This design was run with a modified .lib file in place of the original IHP SG13G2 PDK's. Gate delays, capacitances and power were changed (see the excerpt below), so these are not the results of the original IHP SG13G2. The PDK's .lef, .gds and wire RC files are unchanged.

## src/rtl/ghost_collision_ctrl_pkg.sv

```systemverilog
// Shared game-state type and default tuning constants for the Pac-Man collision
// and lives controller.
package ghost_collision_ctrl_pkg;

  typedef enum logic [2:0] {
    IDLE,
    PLAY,
    CAUGHT,
    RESPAWN,
    GAME_OVER
  } game_state_t;

  localparam int unsigned DEF_NUM_LIVES      = 3;
  localparam int unsigned DEF_HIT_DIST       = 4;
  localparam int unsigned DEF_FREEZE_FRAMES  = 120;
  localparam int unsigned DEF_RESPAWN_FRAMES = 60;

  function automatic int unsigned max_u(input int unsigned a, input int unsigned b);
    return (a > b) ? a : b;
  endfunction

endpackage

```

## src/rtl/ghost_collision_ctrl_actor_overlap.sv

```systemverilog
// Registered overlap test between two actors: |dx| < HIT_DIST and |dy| < HIT_DIST.
// Differences are taken at 10 bits so screen edges never wrap into a hit.
module actor_overlap
  import ghost_collision_ctrl_pkg::*;
#(
  parameter int unsigned HIT_DIST = DEF_HIT_DIST
) (
  input  logic       i_clk,
  input  logic       i_rst,
  input  logic [8:0] i_x_a,
  input  logic [8:0] i_y_a,
  input  logic [8:0] i_x_b,
  input  logic [8:0] i_y_b,
  output logic       o_hit
);

  logic signed [9:0] w_dx;
  logic signed [9:0] w_dy;
  logic        [9:0] w_adx;
  logic        [9:0] w_ady;
  logic              w_hit;
  logic              r_hit;

  assign w_dx  = $signed({1'b0, i_x_a}) - $signed({1'b0, i_x_b});
  assign w_dy  = $signed({1'b0, i_y_a}) - $signed({1'b0, i_y_b});
  assign w_adx = w_dx[9] ? 10'(-w_dx) : 10'(w_dx);
  assign w_ady = w_dy[9] ? 10'(-w_dy) : 10'(w_dy);
  assign w_hit = (w_adx < 10'(HIT_DIST)) && (w_ady < 10'(HIT_DIST));

  always_ff @(posedge i_clk or posedge i_rst) begin
    if (i_rst) r_hit <= 1'b0;
    else       r_hit <= w_hit;
  end

  assign o_hit = r_hit;

endmodule

```

## src/rtl/ghost_collision_ctrl.sv

```systemverilog
// Pac-Man/ghost collision detect plus lives and play/caught/respawn/game-over
// sequencing; drives the movers' reset and freeze controls.
module ghost_collision_ctrl
  import ghost_collision_ctrl_pkg::*;
#(
  parameter int unsigned NUM_LIVES      = DEF_NUM_LIVES,
  parameter int unsigned HIT_DIST       = DEF_HIT_DIST,
  parameter int unsigned FREEZE_FRAMES  = DEF_FREEZE_FRAMES,
  parameter int unsigned RESPAWN_FRAMES = DEF_RESPAWN_FRAMES
) (
  input  logic       vga_pix_clk,
  input  logic       rst,
  input  logic       frame_stb,
  input  logic       start,
  input  logic [8:0] x_pac,
  input  logic [8:0] y_pac,
  input  logic [8:0] x_pink,
  input  logic [8:0] y_pink,
  output logic       actors_rst,
  output logic       freeze,
  output logic [2:0] lives,
  output logic       caught_pulse,
  output logic       game_over
);

  localparam int unsigned CntMax = max_u(FREEZE_FRAMES, RESPAWN_FRAMES);
  localparam int unsigned CntW   = (CntMax > 1) ? $clog2(CntMax) : 1;
  localparam logic [CntW-1:0] FreezeLast  = CntW'(FREEZE_FRAMES - 1);
  localparam logic [CntW-1:0] RespawnLast = CntW'(RESPAWN_FRAMES - 1);

  game_state_t       r_state, w_state_d;
  logic [2:0]        r_lives, w_lives_d;
  logic [CntW-1:0]   r_frame_cnt, w_cnt_d;
  logic              r_pulse, w_pulse_d;
  logic              w_hit_q;

  actor_overlap #(
    .HIT_DIST (HIT_DIST)
  ) u_overlap (
    .i_clk (vga_pix_clk),
    .i_rst (rst),
    .i_x_a (x_pac),
    .i_y_a (y_pac),
    .i_x_b (x_pink),
    .i_y_b (y_pink),
    .o_hit (w_hit_q)
  );

  always_ff @(posedge vga_pix_clk or posedge rst) begin
    if (rst) begin
      r_state     <= IDLE;
      r_lives     <= 3'(NUM_LIVES);
      r_frame_cnt <= '0;
      r_pulse     <= 1'b0;
    end else begin
      r_state     <= w_state_d;
      r_lives     <= w_lives_d;
      r_frame_cnt <= w_cnt_d;
      r_pulse     <= w_pulse_d;
    end
  end

  always_comb begin
    w_state_d = r_state;
    w_lives_d = r_lives;
    w_cnt_d   = r_frame_cnt;
    w_pulse_d = 1'b0;
    case (r_state)
      IDLE: begin
        if (start) begin
          w_state_d = PLAY;
          w_lives_d = 3'(NUM_LIVES);
          w_cnt_d   = '0;
        end
      end
      PLAY: begin
        // Catches are only evaluated on frame boundaries.
        if (frame_stb && w_hit_q) begin
          w_lives_d = r_lives - 3'd1;
          w_pulse_d = 1'b1;
          w_cnt_d   = '0;
          w_state_d = (r_lives == 3'd1) ? GAME_OVER : CAUGHT;
        end
      end
      CAUGHT: begin
        if (frame_stb) begin
          if (r_frame_cnt == FreezeLast) begin
            w_state_d = RESPAWN;
            w_cnt_d   = '0;
          end else if (r_frame_cnt != '1) begin
            w_cnt_d = r_frame_cnt + CntW'(1);
          end
        end
      end
      RESPAWN: begin
        if (frame_stb) begin
          if (r_frame_cnt == RespawnLast) begin
            w_state_d = PLAY;
            w_cnt_d   = '0;
          end else if (r_frame_cnt != '1) begin
            w_cnt_d = r_frame_cnt + CntW'(1);
          end
        end
      end
      GAME_OVER: begin
        w_lives_d = 3'd0;
        if (start) begin
          w_state_d = RESPAWN;
          w_lives_d = 3'(NUM_LIVES);
          w_cnt_d   = '0;
        end
      end
      default: w_state_d = IDLE;
    endcase
  end

  always_comb begin
    actors_rst = 1'b0;
    freeze     = 1'b1;
    game_over  = 1'b0;
    case (r_state)
      IDLE:      actors_rst = 1'b1;
      PLAY:      freeze     = 1'b0;
      CAUGHT:    actors_rst = 1'b0;
      RESPAWN:   actors_rst = 1'b1;
      GAME_OVER: game_over  = 1'b1;
      default:   actors_rst = 1'b1;
    endcase
  end

  assign lives        = r_lives;
  assign caught_pulse = r_pulse;

endmodule

```

## config.mk

```make
export PLATFORM = ihp-sg13g2
export DESIGN_NAME = ghost_collision_ctrl
export DESIGN_NICKNAME = d
export VERILOG_FILES = /design/src/rtl/ghost_collision_ctrl_pkg.sv /design/src/rtl/ghost_collision_ctrl_actor_overlap.sv /design/src/rtl/ghost_collision_ctrl.sv
export SDC_FILE = /design/constraint.sdc
export NUM_CORES = 1
export LEC_CHECK = 0
export BUFFER_PORTS_ARGS = -buffer_cell sg13g2_buf_2
export CAP_MARGIN = 10
export CORE_MARGIN = 35
export CORE_UTILIZATION = 50
export CTS_CLUSTER_SIZE = 5
export DETAILED_ROUTE_END_ITERATION = 7
export GPL_ROUTABILITY_DRIVEN = 0
export LIB_FILES = /design/modified/sg13g2_stdcell_typ_1p20V_25C.lib
export PLACE_DENSITY = 0.81
export SLEW_MARGIN = 10
export SYNTH_ARGS = -nofsm -noshare
export SYNTH_HDL_FRONTEND = slang
export SYNTH_HIERARCHICAL = 1
export SYNTH_SLANG_ARGS = --single-unit
```

## constraint.sdc

```tcl
create_clock -name vga_pix_clk -period 1.4 [get_ports vga_pix_clk]
set_clock_uncertainty 0.1 [all_clocks]
set_input_delay 0.14 -clock vga_pix_clk [delete_from_list [all_inputs] [get_ports vga_pix_clk]]
set_output_delay 0.14 -clock vga_pix_clk [all_outputs]
set_load 0.05 [all_outputs]
```

## ihp-sg13g2_excerpts/config.mk

```make
# Excerpt of ihp-sg13g2/config.mk
# The design's config.mk overrides what is set with ?=.
export DONT_USE_CELLS += \
sg13g2_lgcp_1 \
sg13g2_sighold \
sg13g2_slgcp_1 \
sg13g2_dfrbp_2
export IO_PLACER_V ?= Metal2
export IO_PLACER_H ?= Metal3
export MIN_ROUTING_LAYER    ?= Metal2
export MAX_ROUTING_LAYER    ?= Metal5
```

## ihp-sg13g2_excerpts/tech.lef

```lef
# Excerpt of ihp-sg13g2/lef/sg13g2_tech.lef
LAYER Metal1
  TYPE ROUTING ;
  DIRECTION HORIZONTAL ;
  PITCH 0.42 ;
  WIDTH 0.16 ;
END Metal1
LAYER Metal2
  TYPE ROUTING ;
  DIRECTION VERTICAL ;
  PITCH 0.48 ;
  WIDTH 0.20 ;
END Metal2
LAYER Metal3
  TYPE ROUTING ;
  DIRECTION HORIZONTAL ;
  PITCH 0.42 ;
  WIDTH 0.20 ;
END Metal3
LAYER Metal4
  TYPE ROUTING ;
  DIRECTION VERTICAL ;
  PITCH 0.48 ;
  WIDTH 0.20 ;
END Metal4
LAYER Metal5
  TYPE ROUTING ;
  DIRECTION HORIZONTAL ;
  PITCH 0.42 ;
  WIDTH 0.20 ;
END Metal5
# Excerpt of ihp-sg13g2/lef/sg13g2_stdcell.lef
SITE CoreSite
  CLASS CORE ;
  SIZE 0.48 BY 3.78 ;
END CoreSite
```

## ihp-sg13g2_excerpts/setRC.tcl

```tcl
# Excerpt of ihp-sg13g2/setRC.tcl
# kohm/um and pF/um, for estimates until the routed wires are extracted.
set_layer_rc -layer Metal2 -resistance 2.53519E-03 -capacitance 1.69121E-04
set_layer_rc -layer Metal3 -resistance 1.54329E-03 -capacitance 1.82832E-04
set_layer_rc -layer Metal4 -resistance 6.31424E-04 -capacitance 1.66454E-04
set_layer_rc -layer Metal5 -resistance 6.84051E-04 -capacitance 8.57431E-05
set_wire_rc -signal -resistance 2.07259E-03 -capacitance 1.73072E-04
set_wire_rc -clock -resistance 2.48603E-03 -capacitance 1.44812E-04
```

## ihp-sg13g2_excerpts/modified/cells.lib

```liberty
/* modified .lib: these are not the original PDK's values */
/* An excerpt, not the whole library; the values are the modified ones that the flow read. It holds,
   for a selection of cell families, the type with the most total area after synthesis of run 1.
   Some cells of the worst setup path after layout of run 1 are included. Delay tables are given for
   some arcs of that path, cut to the rows and columns near its slews and loads. Where several
   tables fit an arc's edges, the slowest sets its delay; tables that set no delay on this path are
   left out. The other tables are samples, cut to their first index points. Everything else is left
   out. */
/* /design/modified/sg13g2_stdcell_typ_1p20V_25C.lib (modified) */
library (sg13g2_stdcell_typ_1p20V_25C) {
  delay_model : table_lookup;
  capacitive_load_unit (1,pf);
  leakage_power_unit : "1pW";
  time_unit : "1ns";
  voltage_unit : "1V";
  nom_voltage : 1.2;
  power_lut_template (POWER_7x7ds1) {
    variable_1 : input_transition_time;
    variable_2 : total_output_net_capacitance;
  }
  lu_table_template (TIMING_DELAY_7x7ds1) {
    variable_1 : input_net_transition;
    variable_2 : total_output_net_capacitance;
  }
  power_lut_template (passive_POWER_7x1ds1) {
    variable_1 : input_transition_time;
  }
  cell (sg13g2_a21oi_1) {
    area : 9.072;
    cell_leakage_power : 75.5548;
    pin (Y) {
      direction : "output";
      function : "!((A1*A2)+B1)";
    }
    pin (A1) {
      direction : "input";
      capacitance : 0.00322489;
    }
    pin (A2) {
      direction : "input";
      capacitance : 0.00326295;
    }
    pin (B1) {
      direction : "input";
      capacitance : 0.00307977;
    }
  }
  cell (sg13g2_a221oi_1) {
    area : 14.5152;
    pin (Y) {
      direction : "output";
      function : "!((A1*A2)+(B1*B2)+C1)";
      timing () {
        related_pin : "B1";
        timing_sense : negative_unate;
        timing_type : combinational;
        when : "(A1 * !A2 * B2 * !C1)";
        cell_fall (TIMING_DELAY_7x7ds1) {
          index_1 ("0.0966, 0.174");
          index_2 ("0.001, 0.0234");
          values ( \
            "0.0494305, 0.117035", \
            "0.0622783, 0.140941" \
          );
        }
      }
    }
    pin (A1) {
      direction : "input";
      capacitance : 0.00317421;
    }
    pin (A2) {
      direction : "input";
      capacitance : 0.00321264;
    }
    pin (B1) {
      direction : "input";
      capacitance : 0.00312925;
    }
    pin (B2) {
      direction : "input";
      capacitance : 0.00323203;
    }
    pin (C1) {
      direction : "input";
      capacitance : 0.00305581;
    }
  }
  cell (sg13g2_and2_1) {
    area : 9.072;
    cell_leakage_power : 112.84;
    pin (X) {
      direction : "output";
      function : "(A*B)";
    }
    pin (A) {
      direction : "input";
      capacitance : 0.00269511;
    }
    pin (B) {
      direction : "input";
      capacitance : 0.00268829;
    }
  }
  cell (sg13g2_and4_1) {
    area : 14.5152;
    pin (X) {
      direction : "output";
      function : "(A*B*C*D)";
      timing () {
        related_pin : "C";
        timing_sense : positive_unate;
        timing_type : combinational;
        cell_rise (TIMING_DELAY_7x7ds1) {
          index_1 ("0.0966, 0.174");
          index_2 ("0.001, 0.0234");
          values ( \
            "0.149226, 0.225215", \
            "0.168861, 0.245894" \
          );
        }
      }
    }
    pin (A) {
      direction : "input";
      capacitance : 0.00251196;
    }
    pin (B) {
      direction : "input";
      capacitance : 0.00264554;
    }
    pin (C) {
      direction : "input";
      capacitance : 0.00264066;
    }
    pin (D) {
      direction : "input";
      capacitance : 0.0026491;
    }
  }
  cell (sg13g2_buf_2) {
    area : 9.072;
    pin (X) {
      direction : "output";
      function : "A";
      timing () {
        related_pin : "A";
        timing_sense : positive_unate;
        timing_type : combinational;
        cell_rise (TIMING_DELAY_7x7ds1) {
          index_1 ("0.0186, 0.0966, 0.174");
          index_2 ("0.001, 0.0468");
          values ( \
            "0.0549469, 0.123678", \
            "0.0916382, 0.161429", \
            "0.115378, 0.18662" \
          );
        }
      }
    }
    pin (A) {
      direction : "input";
      capacitance : 0.00254068;
    }
  }
  cell (sg13g2_buf_8) {
    area : 23.5872;
    cell_leakage_power : 325.564;
    pin (X) {
      direction : "output";
      function : "A";
    }
    pin (A) {
      direction : "input";
      capacitance : 0.00830881;
    }
  }
  cell (sg13g2_dfrbpq_1) {
    area : 48.9888;
    cell_leakage_power : 193.996;
    pin (Q) {
      direction : "output";
      function : "IQ";
      timing () {
        related_pin : "CLK";
        timing_sense : non_unate;
        timing_type : rising_edge;
        cell_rise (TIMING_DELAY_7x7ds1) {
          index_1 ("0.0186, 0.0966");
          index_2 ("0.001, 0.0234, 0.039");
          values ( \
            "0.0969134, 0.137365, 0.164221", \
            "0.120207, 0.161015, 0.187943" \
          );
        }
      }
    }
    pin (CLK) {
      direction : "input";
      capacitance : 0.0025758;
      internal_power () {
        rise_power (passive_POWER_7x1ds1) {
          index_1 ("0.0186, 0.0966, 0.174");
          values ( \
            "0.0108259, 0.0104473, 0.0104732" \
          );
        }
      }
    }
    pin (D) {
      direction : "input";
      capacitance : 0.00132025;
    }
    pin (RESET_B) {
      direction : "input";
      capacitance : 0.00473059;
    }
    ff (IQ,IQN) {
      clear : "RESET_B'";
      clocked_on : "CLK";
      next_state : "D";
    }
  }
  cell (sg13g2_inv_1) {
    area : 5.4432;
    cell_leakage_power : 31.5016;
    pin (Y) {
      direction : "output";
      function : "!(A)";
      timing () {
        related_pin : "A";
        timing_sense : negative_unate;
        timing_type : combinational;
        cell_rise (TIMING_DELAY_7x7ds1) {
          index_1 ("0.0186, 0.0966");
          index_2 ("0.001, 0.0234, 0.039");
          values ( \
            "0.0195365, 0.0806521, 0.12173", \
            "0.0378417, 0.12101, 0.163725" \
          );
        }
      }
    }
    pin (A) {
      direction : "input";
      capacitance : 0.00289612;
    }
  }
  cell (sg13g2_mux2_1) {
    area : 18.144;
    cell_leakage_power : 93.6088;
    pin (X) {
      direction : "output";
      function : "(!S*A0)+(S*A1)";
      timing () {
        related_pin : "A0";
        timing_sense : positive_unate;
        timing_type : combinational;
        cell_rise (TIMING_DELAY_7x7ds1) {
          index_1 ("0.0186, 0.0966");
          index_2 ("0.001, 0.0234, 0.039");
          values ( \
            "0.0521009, 0.0986729, 0.127947", \
            "0.0755211, 0.122313, 0.15165" \
          );
        }
      }
    }
    pin (A0) {
      direction : "input";
      capacitance : 0.00330885;
    }
    pin (A1) {
      direction : "input";
      capacitance : 0.00343269;
    }
    pin (S) {
      direction : "input";
      capacitance : 0.00600987;
    }
  }
  cell (sg13g2_nand2b_1) {
    area : 9.072;
    cell_leakage_power : 52.7334;
    pin (Y) {
      direction : "output";
      function : "!(!A_N*B)";
      timing () {
        related_pin : "A_N";
        timing_sense : positive_unate;
        timing_type : combinational;
        cell_rise (TIMING_DELAY_7x7ds1) {
          index_1 ("0.0186, 0.0966");
          index_2 ("0.001, 0.0234, 0.039");
          values ( \
            "0.0312539, 0.0705378, 0.0966504", \
            "0.0512647, 0.090891, 0.117116" \
          );
        }
      }
      internal_power () {
        related_pin : "B";
        rise_power (POWER_7x7ds1) {
          index_1 ("0.0186, 0.0966");
          index_2 ("0.001, 0.0234");
          values ( \
            "0.001813, 0.00194888", \
            "0.00168462, 0.00183182" \
          );
        }
      }
    }
    pin (A_N) {
      direction : "input";
      capacitance : 0.0017489;
    }
    pin (B) {
      direction : "input";
      capacitance : 0.00235979;
    }
  }
  cell (sg13g2_nor2_1) {
    area : 7.2576;
    cell_leakage_power : 36.4863;
    pin (Y) {
      direction : "output";
      function : "!(A+B)";
    }
    pin (A) {
      direction : "input";
      capacitance : 0.00328393;
    }
    pin (B) {
      direction : "input";
      capacitance : 0.00315258;
    }
  }
  cell (sg13g2_nor2b_2) {
    area : 12.7008;
    pin (Y) {
      direction : "output";
      function : "!(A+!B_N)";
      timing () {
        related_pin : "B_N";
        timing_sense : positive_unate;
        timing_type : combinational;
        cell_rise (TIMING_DELAY_7x7ds1) {
          index_1 ("0.0186, 0.0966");
          index_2 ("0.001, 0.0468, 0.078");
          values ( \
            "0.0785573, 0.213982, 0.30378", \
            "0.116584, 0.252127, 0.34221" \
          );
        }
      }
    }
    pin (A) {
      direction : "input";
      capacitance : 0.00612538;
    }
    pin (B_N) {
      direction : "input";
      capacitance : 0.00289491;
    }
  }
  cell (sg13g2_nor4_1) {
    area : 10.8864;
    pin (Y) {
      direction : "output";
      function : "!(A+B+C+D)";
      timing () {
        related_pin : "A";
        timing_sense : negative_unate;
        timing_type : combinational;
        cell_fall (TIMING_DELAY_7x7ds1) {
          index_1 ("0.0186, 0.0966, 0.174");
          index_2 ("0.001, 0.0234");
          values ( \
            "0.0294734, 0.0841917", \
            "0.0639679, 0.132061", \
            "0.0853392, 0.169681" \
          );
        }
      }
    }
    pin (A) {
      direction : "input";
      capacitance : 0.00322569;
    }
    pin (B) {
      direction : "input";
      capacitance : 0.00324324;
    }
    pin (C) {
      direction : "input";
      capacitance : 0.00321012;
    }
    pin (D) {
      direction : "input";
      capacitance : 0.0030592;
    }
  }
  cell (sg13g2_o21ai_1) {
    area : 9.072;
    cell_leakage_power : 100.046;
    pin (Y) {
      direction : "output";
      function : "!((A1+A2)*B1)";
      timing () {
        related_pin : "A1";
        timing_sense : negative_unate;
        timing_type : combinational;
        cell_rise (TIMING_DELAY_7x7ds1) {
          index_1 ("0.0186, 0.0966, 0.174");
          index_2 ("0.001, 0.0234, 0.039");
          values ( \
            "0.0407733, 0.136412, 0.2019", \
            "0.0581625, 0.15618, 0.22184", \
            "0.0694692, 0.173097, 0.238997" \
          );
        }
      }
      internal_power () {
        related_pin : "B1";
        rise_power (POWER_7x7ds1) {
          index_1 ("0.0186, 0.0966");
          index_2 ("0.001, 0.0234, 0.039");
          values ( \
            "0.00165709, 0.00215961, 0.00215215", \
            "0.00150703, 0.00192866, 0.00196679" \
          );
        }
      }
    }
    pin (A1) {
      direction : "input";
      capacitance : 0.00296696;
    }
    pin (A2) {
      direction : "input";
      capacitance : 0.00293973;
    }
    pin (B1) {
      direction : "input";
      capacitance : 0.00282447;
    }
  }
  cell (sg13g2_or2_1) {
    area : 9.072;
    cell_leakage_power : 56.2985;
    pin (X) {
      direction : "output";
      function : "(A+B)";
    }
    pin (A) {
      direction : "input";
      capacitance : 0.00251812;
    }
    pin (B) {
      direction : "input";
      capacitance : 0.00234306;
    }
  }
  cell (sg13g2_or4_1) {
    area : 14.5152;
    pin (X) {
      direction : "output";
      function : "(A+B+C+D)";
      timing () {
        related_pin : "A";
        timing_sense : positive_unate;
        timing_type : combinational;
        cell_fall (TIMING_DELAY_7x7ds1) {
          index_1 ("0.0186, 0.0966, 0.174");
          index_2 ("0.001, 0.0234");
          values ( \
            "0.139744, 0.204969", \
            "0.159383, 0.224592", \
            "0.173549, 0.239228" \
          );
        }
      }
    }
    pin (A) {
      direction : "input";
      capacitance : 0.00263961;
    }
    pin (B) {
      direction : "input";
      capacitance : 0.00254709;
    }
    pin (C) {
      direction : "input";
      capacitance : 0.00251368;
    }
    pin (D) {
      direction : "input";
      capacitance : 0.00242994;
    }
  }
  cell (sg13g2_xnor2_1) {
    area : 14.5152;
    cell_leakage_power : 112.965;
    pin (Y) {
      direction : "output";
      function : "!(A^B)";
      timing () {
        related_pin : "A";
        timing_sense : non_unate;
        timing_type : combinational;
        cell_rise (TIMING_DELAY_7x7ds1) {
          index_1 ("0.0186, 0.0966");
          index_2 ("0.001, 0.0234, 0.039");
          values ( \
            "0.0299179, 0.102528, 0.151991", \
            "0.0450658, 0.120221, 0.169883" \
          );
        }
      }
    }
    pin (A) {
      direction : "input";
      capacitance : 0.00444121;
    }
    pin (B) {
      direction : "input";
      capacitance : 0.00401976;
    }
  }
}
```

Results with the modified .lib:
Word level (Yosys, flattened, before mapping):

Cells that the tools add are included.
Widths: inputs -> output; s select.

* input port bits: 40
* word-level logic and storage cells: 66
* flip-flop bits (word level): 15

* mux-type cells: 27
* eq/ne operators: 16
* $lt $le $gt $ge: 2
* add/subtract/negate cells: 6
* reduce and logical (&&, ||, !) cells: 10

Operators by type and width (count)
* $mux 7: 7
* $pmux 7 s4: 1
* $mux 3: 9
* $lt 10x3->1 const B: 2
* $mux 10: 2
* $neg 10->10: 2
* $sub 9x9->10: 2
* $pmux 3 s5: 1
* $ne 2x2->1 const B: 7
* $pmux 3 s3: 1
* $add 7x1->7 const B: 1
* $eq 7x6->1 const B: 1
* $eq 7x7->1 const B: 1
* $ne 7x7->1 const B: 1
* $reduce_and 7->1: 1
* $eq 3x1->1 const B: 2
* $eq 3x2->1 const B: 2
* $mux 1: 5
* $reduce_and 5->1: 1
* $reduce_bool 4->1: 1
* $eq 3x3->1 const B: 1
* $logic_not 3->1: 1
* $reduce_and 3->1: 1
* $reduce_bool 3->1: 1
* 6 further kinds: 7

Logic depth before layout (Yosys ltp):

Gate-level depths: netlist of run 1.

* depth after elaboration: 5
* gate-level depth with buffers: 10

Cells and area by module:

The synthesis of run 1 kept the hierarchy.

Modules (own cells, without submodules)
* actor_overlap: instances 1, sequential area each 49.0 µm², cells each 261, area each 2625.1 µm²
* ghost_collision_ctrl: instances 1, sequential area each 685.8 µm², cells each 111, area each 1621.8 µm²

Worst setup path after synthesis of run 1:

OpenSTA, ideal clock, no wires.

* path type: input to register
* from: input port y_pac[2]
* to: register u_overlap.r_hit, in the netlist u_overlap/o_hit
* data arrival time: 1.168 ns
* stages on the path: 10
* path buffers: 1
* library setup time: 0.074 ns
* slack: 0.058 ns
* path through: nor2b_2 > nor3_2 > nor3_2 > nor4_1 > or4_1 > buf_4 > nor4_2 > a221oi_1 > nor4_1 > and4_1

* longest elaborated chain between the ends: 5

Ends and longest elaborated chain
* from (decl): RTL line ghost_collision_ctrl.sv:16 `input logic [8:0] y_pac,`
* $sub 9x9->10 *: RTL line ghost_collision_ctrl_actor_overlap.sv:25 `assign w_dy = $signed({1'b0, i_y_a}) - $signed({1'b0, i_y_b});`
* $neg 10->10: RTL line ghost_collision_ctrl_actor_overlap.sv:27 `assign w_ady = w_dy[9] ? 10'(-w_dy) : 10'(w_dy);`
* $mux 10 *: RTL line ghost_collision_ctrl_actor_overlap.sv:27
* $lt 10x3->1 *: RTL line ghost_collision_ctrl_actor_overlap.sv:28 `assign w_hit = (w_adx < 10'(HIT_DIST)) && (w_ady < 10'(HIT_DIST));`
* $logic_and 1x1->1 *: RTL line ghost_collision_ctrl_actor_overlap.sv:28
* via u_overlap.w_hit: RTL line ghost_collision_ctrl_actor_overlap.sv:21 `logic w_hit;`
* to (signal assigned): RTL line ghost_collision_ctrl_actor_overlap.sv:32 `else r_hit <= w_hit;`
* to (decl): RTL line ghost_collision_ctrl_actor_overlap.sv:22 `logic r_hit;`

Mark *: on every way through the listed nets, which the timed path passes. The rest lies on a longest branch.
A chain may end at the register's enable or synchronous reset.

Final worst setup path of run 1:

Ends and elaborated chain as after synthesis.

Cells and area after synthesis of run 1, for the excerpt's cell types:

Instances and area
* dfrbpq_1: count 15, area of all instances 734.8 µm²
* nand2b_1: count 31, area of all instances 281.2 µm²
* o21ai_1: count 30, area of all instances 272.2 µm²
* nor2_1: count 35, area of all instances 254.0 µm²
* a21oi_1: count 25, area of all instances 226.8 µm²
* a221oi_1: count 11, area of all instances 159.7 µm²
* mux2_1: count 8, area of all instances 145.2 µm²
* inv_1: count 22, area of all instances 119.8 µm²
* and2_1: count 10, area of all instances 90.7 µm²
* nor4_1: count 8, area of all instances 87.1 µm²
* xnor2_1: count 5, area of all instances 72.6 µm²
* or2_1: count 6, area of all instances 54.4 µm²
* buf_8: count 2, area of all instances 47.2 µm²
* and4_1: count 3, area of all instances 43.5 µm²
* nor2b_2: count 3, area of all instances 38.1 µm²
* or4_1: count 2, area of all instances 29.0 µm²
* other types (19): count 156, area of all instances 1590.7 µm²
* total: count 372, area of all instances 4246.9 µm²

Worst setup path after layout of run 1, arc by arc:

Extracted parasitics: loads include the wires, and delays are computed at the effective capacitance, not at the whole load.

* path type: input to register
* arrival at the input port: 0.1400 ns

Arcs
* buf_2: timing arc A->X, transitions rise->rise, wire delay to the input 0.0001 ns, input transition 0.0002 ns, fanout 5, load 0.0209 pF, arc delay 0.0759 ns
* nor2b_2: timing arc B_N->Y, transitions rise->rise, wire delay to the input 0.0002 ns, input transition 0.0507 ns, fanout 2, load 0.0131 pF, arc delay 0.1299 ns
* nor3_2: timing arc C->Y, transitions rise->fall, wire delay to the input 0.0001 ns, input transition 0.0740 ns, fanout 2, load 0.0100 pF, arc delay 0.0511 ns
* nor3_2: timing arc A->Y, transitions fall->rise, wire delay to the input 0.0001 ns, input transition 0.0365 ns, fanout 4, load 0.0162 pF, arc delay 0.1435 ns
* nor4_1: timing arc A->Y, transitions rise->fall, wire delay to the input 0.0001 ns, input transition 0.1346 ns, fanout 1, load 0.0032 pF, arc delay 0.0818 ns
* or4_1: timing arc A->X, transitions fall->fall, wire delay to the input 0.0000 ns, input transition 0.0524 ns, fanout 4, load 0.0192 pF, arc delay 0.2011 ns
* nor4_2: timing arc C->Y, transitions fall->rise, wire delay to the input 0.0003 ns, input transition 0.0729 ns, fanout 1, load 0.0061 pF, arc delay 0.1389 ns
* a221oi_1: timing arc B1->Y, transitions rise->fall, wire delay to the input 0.0001 ns, input transition 0.1154 ns, fanout 1, load 0.0044 pF, arc delay 0.0633 ns
* nor4_1: timing arc B->Y, transitions fall->rise, wire delay to the input 0.0000 ns, input transition 0.0504 ns, fanout 1, load 0.0035 pF, arc delay 0.1511 ns
* and4_1: timing arc C->X, transitions rise->rise, wire delay to the input 0.0000 ns, input transition 0.1221 ns, fanout 1, load 0.0022 pF, arc delay 0.1597 ns

* data arrival time: 1.3374 ns
* required time: 1.4046 ns
* slack: 0.0671 ns

Results with the modified .lib:
==> impl_metrics.yaml, run 1 <==
clock_network:
  cts_setup_buffers: 0
  cts_tree: "done"
  cts.clk_slew.worst_paths_ns: 0.04
  cts_resized: 0
  cts_hold_buffers: 0
  cts_buffer_depth: 2
  clock_latency_ns: 0.18
  h-tree-depth: 2
  cts_sinks: 15
  cts_root_buffer: "buf_4"
  numCtsBuffers: 5
floorplanning:
  die_h_microns: 162
  die_width_microns: 162
  n_tap_cell: 0
  core_region_area_sq_um: 7970
  start_util_pct: 53.3
  dieArea_sq_um: 26300
  io_pins: 47
  rows: 23
setup_path:
  crit_chain: "buf_2 > nor2b_2 > nor3_2 > nor3_2 > nor4_1 > or4_1 > nor4_2 > a221oi_1 > nor4_1 > and4_1"
  reg2reg_slack_ns: 0.45
  critPathMaxFanout: 5
  end_kind: "flop"
  critPathLaunchType: "primary input"
  critPathRequiredTime_ns: 1.40
  worstPathArrival_ns: 1.34
  crit_type: "primary input to flop"
  cpPeakStageDelay_ns: 0.20
  slowest_stage: "or4_1"
global_route:
  grt_pass1_vias: 2758
  overflow: 0
  grt_usage_pct: 4.78
  grt_start_max_net_pins: 9
  antenna_found_initial: 0
  grt_pass1_wl_mm: 15.2
timing:
  tightest_slew_ns: 0.208
  final-setup-viol-count: 0
  maxSlewHeadroom_pct: 91.7
  drv_fanout: 0
  finalMaxSlewViolations: 0
  rsz0062_at_grt: "no"
  fin_crit_ns: 1.33
  fmax_ghz: 0.750
  finalCritPeriodShare_pct: 95.2
  final_hold_viol_count: 0
cells_and_area:
  num_antenna_cells: 0
  final_util_pct: 62.9
  drive_above_1_share_pct: 14.7
  layout_commonest_cell: "buf_2"
  design_area_sq_um: 5020
  area_delta_synth_final_pct: 18.1
  fillers: 474
  nets: 505
  final_cell_mix: "48 x buf_2, 43 x buf_1, 37 x nand2_1, 35 x nor2_1, 31 x nand2b_1"
  instances_no_fill: 464
synthesis:
  seq_area_frac_synth_pct: 17.3
  synth_cell_types: 35
  synth_cells: 372
  yosysTopAreaCell: "dfrbpq_1"
  synth_warnings: 4
  synth-main-ff-cell: "dfrbpq_1"
  synth.ff_latch_count: 15
  syn_area_per_cell_sq_um: 11.4
  syn_nets: 412
  yosys-top-cells-area: "dfrbpq_1 17%, nand2b_1 6.6%, o21ai_1 6.4%"
  synth_top_cell_area_share_pct: 17.3
  syn_area_sq_um: 4250
routing:
  vias_per_cell: 6.19
  wl_metal2_mm: 5.32
  dr_wl_metal4_microns: 350
  drt-wirelength-per-cell_microns: 21.2
  dr.pass1.iters: 4
  wirelength_mm: 9.82
  drc: 0
  num_vias: 2872
  drt-initial-drc-count: 195
  dr_wl_metal3_mm: 4.14
  antenna_left: 0
power:
  power-per-cell-area_nw_per_um2: 402
  p_leak_nw: 94.3
  peakVddDrop_mv: 3.77
run:
  drv_cap: 0
run_status:
  outcome: "complete, no violations"
place:
  post_dp_cell_area_sq_um: 4930
  dp_hpwl_mm: 8.53
  io_buffers: 46
  numPlacedInstances: 458
min_path:
  hp-class: "primary input to flop"
sequential cells by signal (all words and copies together), names as in the netlist:
signal	flops
caught_pulse	1
u_overlap/o_hit	1
lives	3
r_frame_cnt	7
r_state	3
synthesized netlist by cell type (9+ instances only):
library cell,n
nor2b_1,21
nor2_1,35
dfrbpq_1,15
a21o_1,9
inv_1,22
a21oi_1,25
nor3_1,12
nand3_1,21
a221oi_1,11
and2_1,10
nand2_1,37
nand2b_1,31
a22oi_1,15
o21ai_1,30
final cells by class:
class | instances | area (sq um) | share of cell area, %
inverter | 22 | 120 | 2.39
clock buffer | 6 | 81.6 | 1.63
timing repair buffer | 91 | 762 | 15.2
sequential | 15 | 735 | 14.7
multi-input combinational | 330 | 3320 | 66.1
logic make-up after synthesis:
group | count (synthesis) | share of synthesized area [%]
XOR/XNOR | 9 | 3.08
AND/OR/NAND/NOR | 222 | 49.2
AO/OA/AOI/OAI | 91 | 22.4
buffers and inverters | 27 | 4.61
flip-flops | 15 | 17.3
multiplexers | 8 | 3.42
worst max-delay path, delay by kind of cell:
family	cells	cell delay, ns
simple gates	8	1.05
buf+inv	1	0.08
compound gates	1	0.06
final timing paths:
check / from / end / cells past startpoint
max reg2reg: r_frame_cnt[0] / r_state[1] / 5
min in group asynchronous: rst / u_overlap/o_hit / 2
max in group asynchronous: rst / r_frame_cnt[4] / 3
max: y_pac[2] / u_overlap/o_hit / 10
min reg2reg: r_frame_cnt[5] / r_frame_cnt[5] / 2
min: start / r_state[0] / 3
report_power, final:
part,internal (mW),switching (mW)
combinational,0.350,0.608
sequential,0.717,0.0826
clock,0.166,0.0950
through the flow:
stage | hold WS, ns | worst slack (ns) | TNS (ns) | total power [mW]
6_report | 0.0209 | 0.0671 | 0 | 2.02
5_1_grt | 0.0111 | 0.0256 | 0 | 2.15
4_1_cts | 0.0108 | 0.0839 | 0 | 2.03
3_5_place_dp | 0.0876 | -0.102 | -0.102 | 1.76
3_3_place_gp | 0.0890 | -0.0267 | -0.0267 | 1.72
2_1_floorplan | 0.0763 | 0.0579 | 0 | 1.48
per-layer routing:
layer | vias up | track usage, % | share of wire (%)
Metal5 | - | 0 | 0
Metal3 | 89 | 7.54 | 42
Metal2 | 1250 | 12.0 | 54
Metal4 | 0 | 0 | 3.6
Metal1 | 1533 | - | -
Note: power is estimated with default switching activity, not from simulation.
==> run 2: changes to the inputs <==
--- a/config.mk
+++ b/config.mk
@@ -5,15 +5,15 @@
 export SDC_FILE = /design/constraint.sdc
 export NUM_CORES = 1
 export LEC_CHECK = 0
-export BUFFER_PORTS_ARGS = -buffer_cell sg13g2_buf_2
 export CAP_MARGIN = 10
 export CORE_MARGIN = 35
 export CORE_UTILIZATION = 50
 export CTS_CLUSTER_SIZE = 5
 export DETAILED_ROUTE_END_ITERATION = 7
+export DONT_BUFFER_PORTS = 1
 export GPL_ROUTABILITY_DRIVEN = 0
 export LIB_FILES = /design/modified/sg13g2_stdcell_typ_1p20V_25C.lib
-export PLACE_DENSITY = 0.81
+export PLACE_DENSITY = 0.75
 export SLEW_MARGIN = 10
 export SYNTH_ARGS = -nofsm -noshare
 export SYNTH_HDL_FRONTEND = slang
Results with the modified .lib:
==> run 2 against run 1 <==
Compared with the run above: clock power is 2% higher; global-route usage shrank 0.13 points; combinational power fell by 16%; via count decreased by 9.4%; total power fell by 7.1%; worst hold slack got worse by 0.0077 ns; non-clock buffer count down 75; setup slack gained 0.11 ns; final area shrank 12%; routed wire length down 6.1%; final cell count shrank 16%; first-iteration DRC count down 7.7%; largest cell class unchanged.
==> impl_metrics.yaml, run 2 (synthesis results as in run 1) <==
run_status:
  outcome: "complete, no violations"
setup_path:
  end_kind: "flop"
  critPathLaunchType: "primary input"
  crit_type: "primary input to flop"
  worstPathArrival_ns: 1.23
  critPathMaxFanout: 5
  critPathRequiredTime_ns: 1.41
timing:
  rsz0062_at_grt: "no"
  drv_fanout: 0
  maxSlewHeadroom_pct: 87.9
  fin_setup_tns_ns: 0
  final_hold_viol_count: 0
  final-setup-viol-count: 0
  fmax_ghz: 0.819
  finalMaxSlewViolations: 0
  finalCritPeriodShare_pct: 87.2
  tightest_slew_ns: 0.303
  fin_crit_ns: 1.22
  fin_ws_ns: 0.179
power:
  seq_power_share_pct: 43.2
  swShare_pct: 39.0
  netSwitchingPower_mw: 0.732
  power_frac_comb_pct: 42.7
  p_leak_nw: 109
  clkPwrFrac_pct: 14.1
  power-per-cell-area_nw_per_um2: 427
  power_mw: 1.88
  peakVddDrop_mv: 2.97
  p_int_mw: 1.14
routing:
  dr.pass1.iters: 4
  drt-wirelength-per-cell_microns: 23.7
  antenna_left: 0
  vias_per_cell: 6.69
  drc: 0
  num_vias: 2603
  wirelength_mm: 9.22
  drt-initial-drc-count: 180
floorplanning:
  die_h_microns: 162
  die_width_microns: 162
  io_pins: 47
  core_region_area_sq_um: 7970
  start_util_pct: 53.3
  rows: 23
  dieArea_sq_um: 26300
  n_tap_cell: 0
cells_and_area:
  drive_above_1_share_pct: 5.14
  largest_register: "r_frame_cnt"
  design_area_sq_um: 4400
  num_antenna_cells: 0
  multiInputGateArea_sq_um: 3320
  layout_commonest_cell: "nand2_1"
  area_delta_synth_final_pct: 3.50
  fillers: 480
  nets: 430
  final_cell_mix: "37 x nand2_1, 35 x nor2_1, 31 x nand2b_1, 30 x o21ai_1, 25 x a21oi_1"
  ff_latch_area_sq_um: 735
  largest_register_ffs: 7
clock_network:
  cts_setup_buffers: 0
  cts.clk_slew.worst_paths_ns: 0.04
  clock_latency_ns: 0.18
  cts_resized: 0
  cts_sinks: 15
  cts_root_buffer: "buf_4"
  numCtsBuffers: 5
  h-tree-depth: 2
  cts_tree: "done"
  cts_hold_buffers: 3
  cts_buffer_depth: 2
global_route:
  grt_pass1_vias: 2465
  grt_start_max_net_pins: 11
  grt_pass1_wl_mm: 14.7
  grt_usage_pct: 4.65
  overflow: 0
  antenna_found_initial: 0
place:
  dp_hpwl_mm: 7.76
  io_buffers: 0
  pre_cts_ws_ns: 0.0172
  post_dp_cell_area_sq_um: 4270
min_path:
  hp-class: "primary input to flop"
run:
  drv_cap: 0
run 2: changes by cell type in the layout (fill, tap and decap cells not counted):
cell and delta:
dlygate4sd3_1 +3, buf_8 -1, buf_1 -30, buf_2 -47
run 2: power by group through the flow:
stage	Clock (mW)	Sequential (mW)	Combinational (mW)
finish	0.265	0.810	0.802
global route	0.290	0.818	0.891
CTS	0.270	0.809	0.800
detailed placement	0	0.817	0.785
global placement	0	0.810	0.769
floorplan	0	0.786	0.693
run 2: metal layers:
layer / vias to the layer above / routed length [microns] / GRT usage [%]
Metal1: 1380 / - / -
Metal2: 1168 / 4750 / 11.2
Metal3: 55 / 4230 / 7.75
Metal4: 0 / 245 / 0
Metal5: - / 0 / 0
run 2: metrics by stage:
| step | hold WS (ns) | cells | util (%) |
|---|---|---|---|
| 2_1_floorplan | 0.0763 | 372 | - |
| 3_3_place_gp | 0.0893 | 380 | 53.5 |
| 5_1_grt | 0.00449 | 389 | 55.2 |
| 4_1_cts | 0.00849 | 389 | 55.2 |
| 6_report | 0.0132 | 389 | 55.2 |
| 3_5_place_dp | 0.0940 | 380 | 53.5 |
run 2: layout make-up:
type | instances | area share, %
multi-input cells | 330 | 75.4
repair buffers | 16 | 3.26
clock buffers | 6 | 1.86
inverters | 22 | 2.72
flip-flops and latches | 15 | 16.7
run 2: worst paths after layout:
| check | cells after the start | slack [ns] | start | to |
|---|---|---|---|---|
| max in group asynchronous | 2 | 0.84 | rst | r_frame_cnt[2] |
| max reg2reg | 5 | 0.42 | r_frame_cnt[0] | r_state[1] |
| min in group asynchronous | 1 | 0.10 | rst | r_state[0] |
| min reg2reg | 2 | 0.10 | r_frame_cnt[1] | r_frame_cnt[2] |
| max | 9 | 0.18 | x_pink[1] | u_overlap/o_hit |
| min | 3 | 0.01 | frame_stb | r_state[0] |
run 2: worst max-delay path, cell delays in order:
cell and delay, ns:
nor2b_1 0.13, a21oi_1 0.05, nor3_1 0.15, o21ai_1 0.06
a21o_1 0.08, nor4_1 0.22, a221oi_1 0.09, nor4_1 0.14
and4_1 0.16
==> run 3: changes to the inputs <==
--- a/config.mk
+++ b/config.mk
@@ -5,6 +5,7 @@
 export SDC_FILE = /design/constraint.sdc
 export NUM_CORES = 1
 export LEC_CHECK = 0
+export ABC_AREA = 1
 export CAP_MARGIN = 10
 export CORE_MARGIN = 35
 export CORE_UTILIZATION = 50
Results with the modified .lib:
==> run 3 against run 2 <==
Compared with the run above: sequential share of layout area increased by 4.9 points; largest power group is now combinational cells; die area is 13% lower; worst hold slack better by 0.015 ns; highest routed layer unchanged.
==> impl_metrics.yaml, run 3 <==
run_status:
  outcome: "complete, no violations"
cells_and_area:
  layout_commonest_cell: "nand2_1"
  largest_register: "r_frame_cnt"
  area_delta_synth_final_pct: 3.66
  final_cell_mix: "73 x nand2_1, 33 x inv_1, 32 x nand3_1, 30 x nand2b_1, 28 x nand2_2"
  largest_register_ffs: 7
  num_antenna_cells: 0
  nets: 349
  drive_above_1_share_pct: 15.3
global_route:
  use_metal3_pct: 6.01
  use_metal4_pct: 0
  metal2_usage_pct: 8.88
  grt_pass1_wl_mm: 9.48
  top_usage_layer: "Metal2"
  grt_usage_pct: 3.65
  overflow: 0
  grt_pass1_vias: 1627
  antenna_found_initial: 0
  grt_start_max_net_pins: 9
timing:
  rsz0062_at_grt: "no"
  tightest_slew_ns: 0.266
  final-setup-viol-count: 0
  fin_ws_ns: 0.488
  finalMaxSlewViolations: 0
  drv_fanout: 0
  maxSlewHeadroom_pct: 89.4
  fin_setup_tns_ns: 0
  fin_crit_ns: 0.912
  finalCritPeriodShare_pct: 65.2
  final_hold_viol_count: 0
  fmax_ghz: 1.10
power:
  swShare_pct: 39.4
  p_leak_nw: 79.2
  peakVddDrop_mv: 3.16
  clkPwrFrac_pct: 13.6
  power_frac_comb_pct: 45.5
  p_int_mw: 1.13
  seq_power_share_pct: 40.9
  netSwitchingPower_mw: 0.734
  power-per-cell-area_nw_per_um2: 550
synthesis:
  synth_comb_area_leader: "simple AND/OR/NAND/NOR gates"
  synth_compound_area_share_pct: 6.54
  syn_area_per_cell_sq_um: 11.0
  netlist_top_cells_count: "73 x nand2_1, 33 x inv_1, 32 x nand3_1"
  synth.ff_latch_count: 15
  seq_area_frac_synth_pct: 22.5
  yosysMostFrequentCell: "nand2_1"
  synth_xor_area_share_pct: 11.1
  yosys-top-cells-area: "dfrbpq_1 22%, nand2_1 16%, xnor2_1 9.8%"
  syn_area_sq_um: 3270
  synth-main-ff-cell: "dfrbpq_1"
  syn_nets: 337
  synth_cells: 297
  yosys.area_share.simple_pct: 51.4
  synth_cell_types: 20
  synth_warnings: 4
  yosys-mux-area-fraction_pct: 0
  synth_top_cell_area_share_pct: 22.5
  yosysTopAreaCell: "dfrbpq_1"
clock_network:
  cts_tree: "done"
  h-tree-depth: 2
  clock_latency_ns: 0.17
  cts_root_buffer: "buf_4"
  cts_buffer_depth: 2
  cts_setup_buffers: 0
  numCtsBuffers: 5
  cts.clk_slew.worst_paths_ns: 0.03
  cts_sinks: 15
min_path:
  hp-class: "primary input to flop"
  hp-start: "x_pac[8]"
routing:
  drt-initial-drc-count: 58
  drt-wirelength-per-cell_microns: 19.4
  antenna_left: 0
  num_vias: 1639
  drc: 0
  vias_per_cell: 5.32
  wirelength_mm: 5.98
  dr.pass1.iters: 4
setup_path:
  crit_type: "flop to output pin"
  crit_start: "r_state[2]"
  critPathRequiredTime_ns: 1.16
  worstPathArrival_ns: 0.67
  r2r-start: "r_state[2]"
  end_kind: "output pin"
  critPathLaunchType: "flop"
  critPathMaxFanout: 6
floorplanning:
  n_tap_cell: 0
  io_pins: 47
  die_h_microns: 151
  core_region_area_sq_um: 6100
  dieArea_sq_um: 22800
  start_util_pct: 53.7
  rows: 20
  die_width_microns: 151
run:
  drv_cap: 0
place:
  dp_hpwl_mm: 5.30
  io_buffers: 0
  pre_cts_ws_ns: 0.453
## run 3: kinds of logic after synthesis
| family | count (synthesis) |
|---|---|
| AOI/OAI and AO/OA | 23 |
| xor gates and xnor gates | 25 |
| buffers and inverters | 43 |
| and+or+nand+nor | 191 |
| DFF | 15 |
## run 3: per-stage QoR
step           cell area [sq um]  hold slack (ns)  power [mW]  utilization, %  std cells
6_report                    3390           0.0280        1.86            55.7        308
5_1_grt                     3390           0.0428        2.02            55.7        308
4_1_cts                     3390           0.0272        1.89            55.7        308
3_3_place_gp                3280           0.0676        1.62            53.8        300
3_5_place_dp                3280           0.0701        1.62            53.8        300
2_1_floorplan               3270           0.0605        1.49               -        297
## run 3: layout make-up
type | count | area (sq um)
clock buffers | 6 | 81.6
repair buffers | 6 | 61.7
inverters | 42 | 256
multi-input cells | 239 | 2260
flip-flops and latches | 15 | 735
fillers | 383 | 2700
## run 3: repair_timing
action,in CTS,in global routing
gates resized for setup,0,0
endpoints found under the hold margin,2,0
hold buffers,2,0
## run 3: worst max-delay path, stage by stage, from the launching register on
cell and delay (ns):
dfrbpq_1 0.15, inv_4 0.04, nand3_1 0.04, nand2_1 0.03, inv_1 0.04, nand2_1 0.03, inv_1 0.16
## run 3: final timing paths
check / end / slack (ns) / cells after the start
setup reg to reg: r_state[2] / 0.61 / 8
min in group asynchronous: r_state[1] / 0.09 / 1
hold reg to reg: lives[0] / 0.07 / 2
hold / removal: u_overlap/o_hit / 0.03 / 4
max in group asynchronous: r_frame_cnt[0] / 0.84 / 2
setup / recovery: actors_rst / 0.49 / 6
## run 3: power by group through the flow
stage	combinational, mW	clock (mW)	sequential [mW]
2_1_floorplan	0.737	0	0.751
3_3_place_gp	0.849	0	0.769
3_5_place_dp	0.852	0	0.770
4_1_cts	0.859	0.261	0.765
5_1_grt	0.966	0.277	0.775
6_report	0.849	0.253	0.763
## run 3: per-layer routing
layer,wire (microns),share of wire [%]
Metal4,53,0.89
Metal2,3220,54
Metal5,0,0
Metal3,2700,45
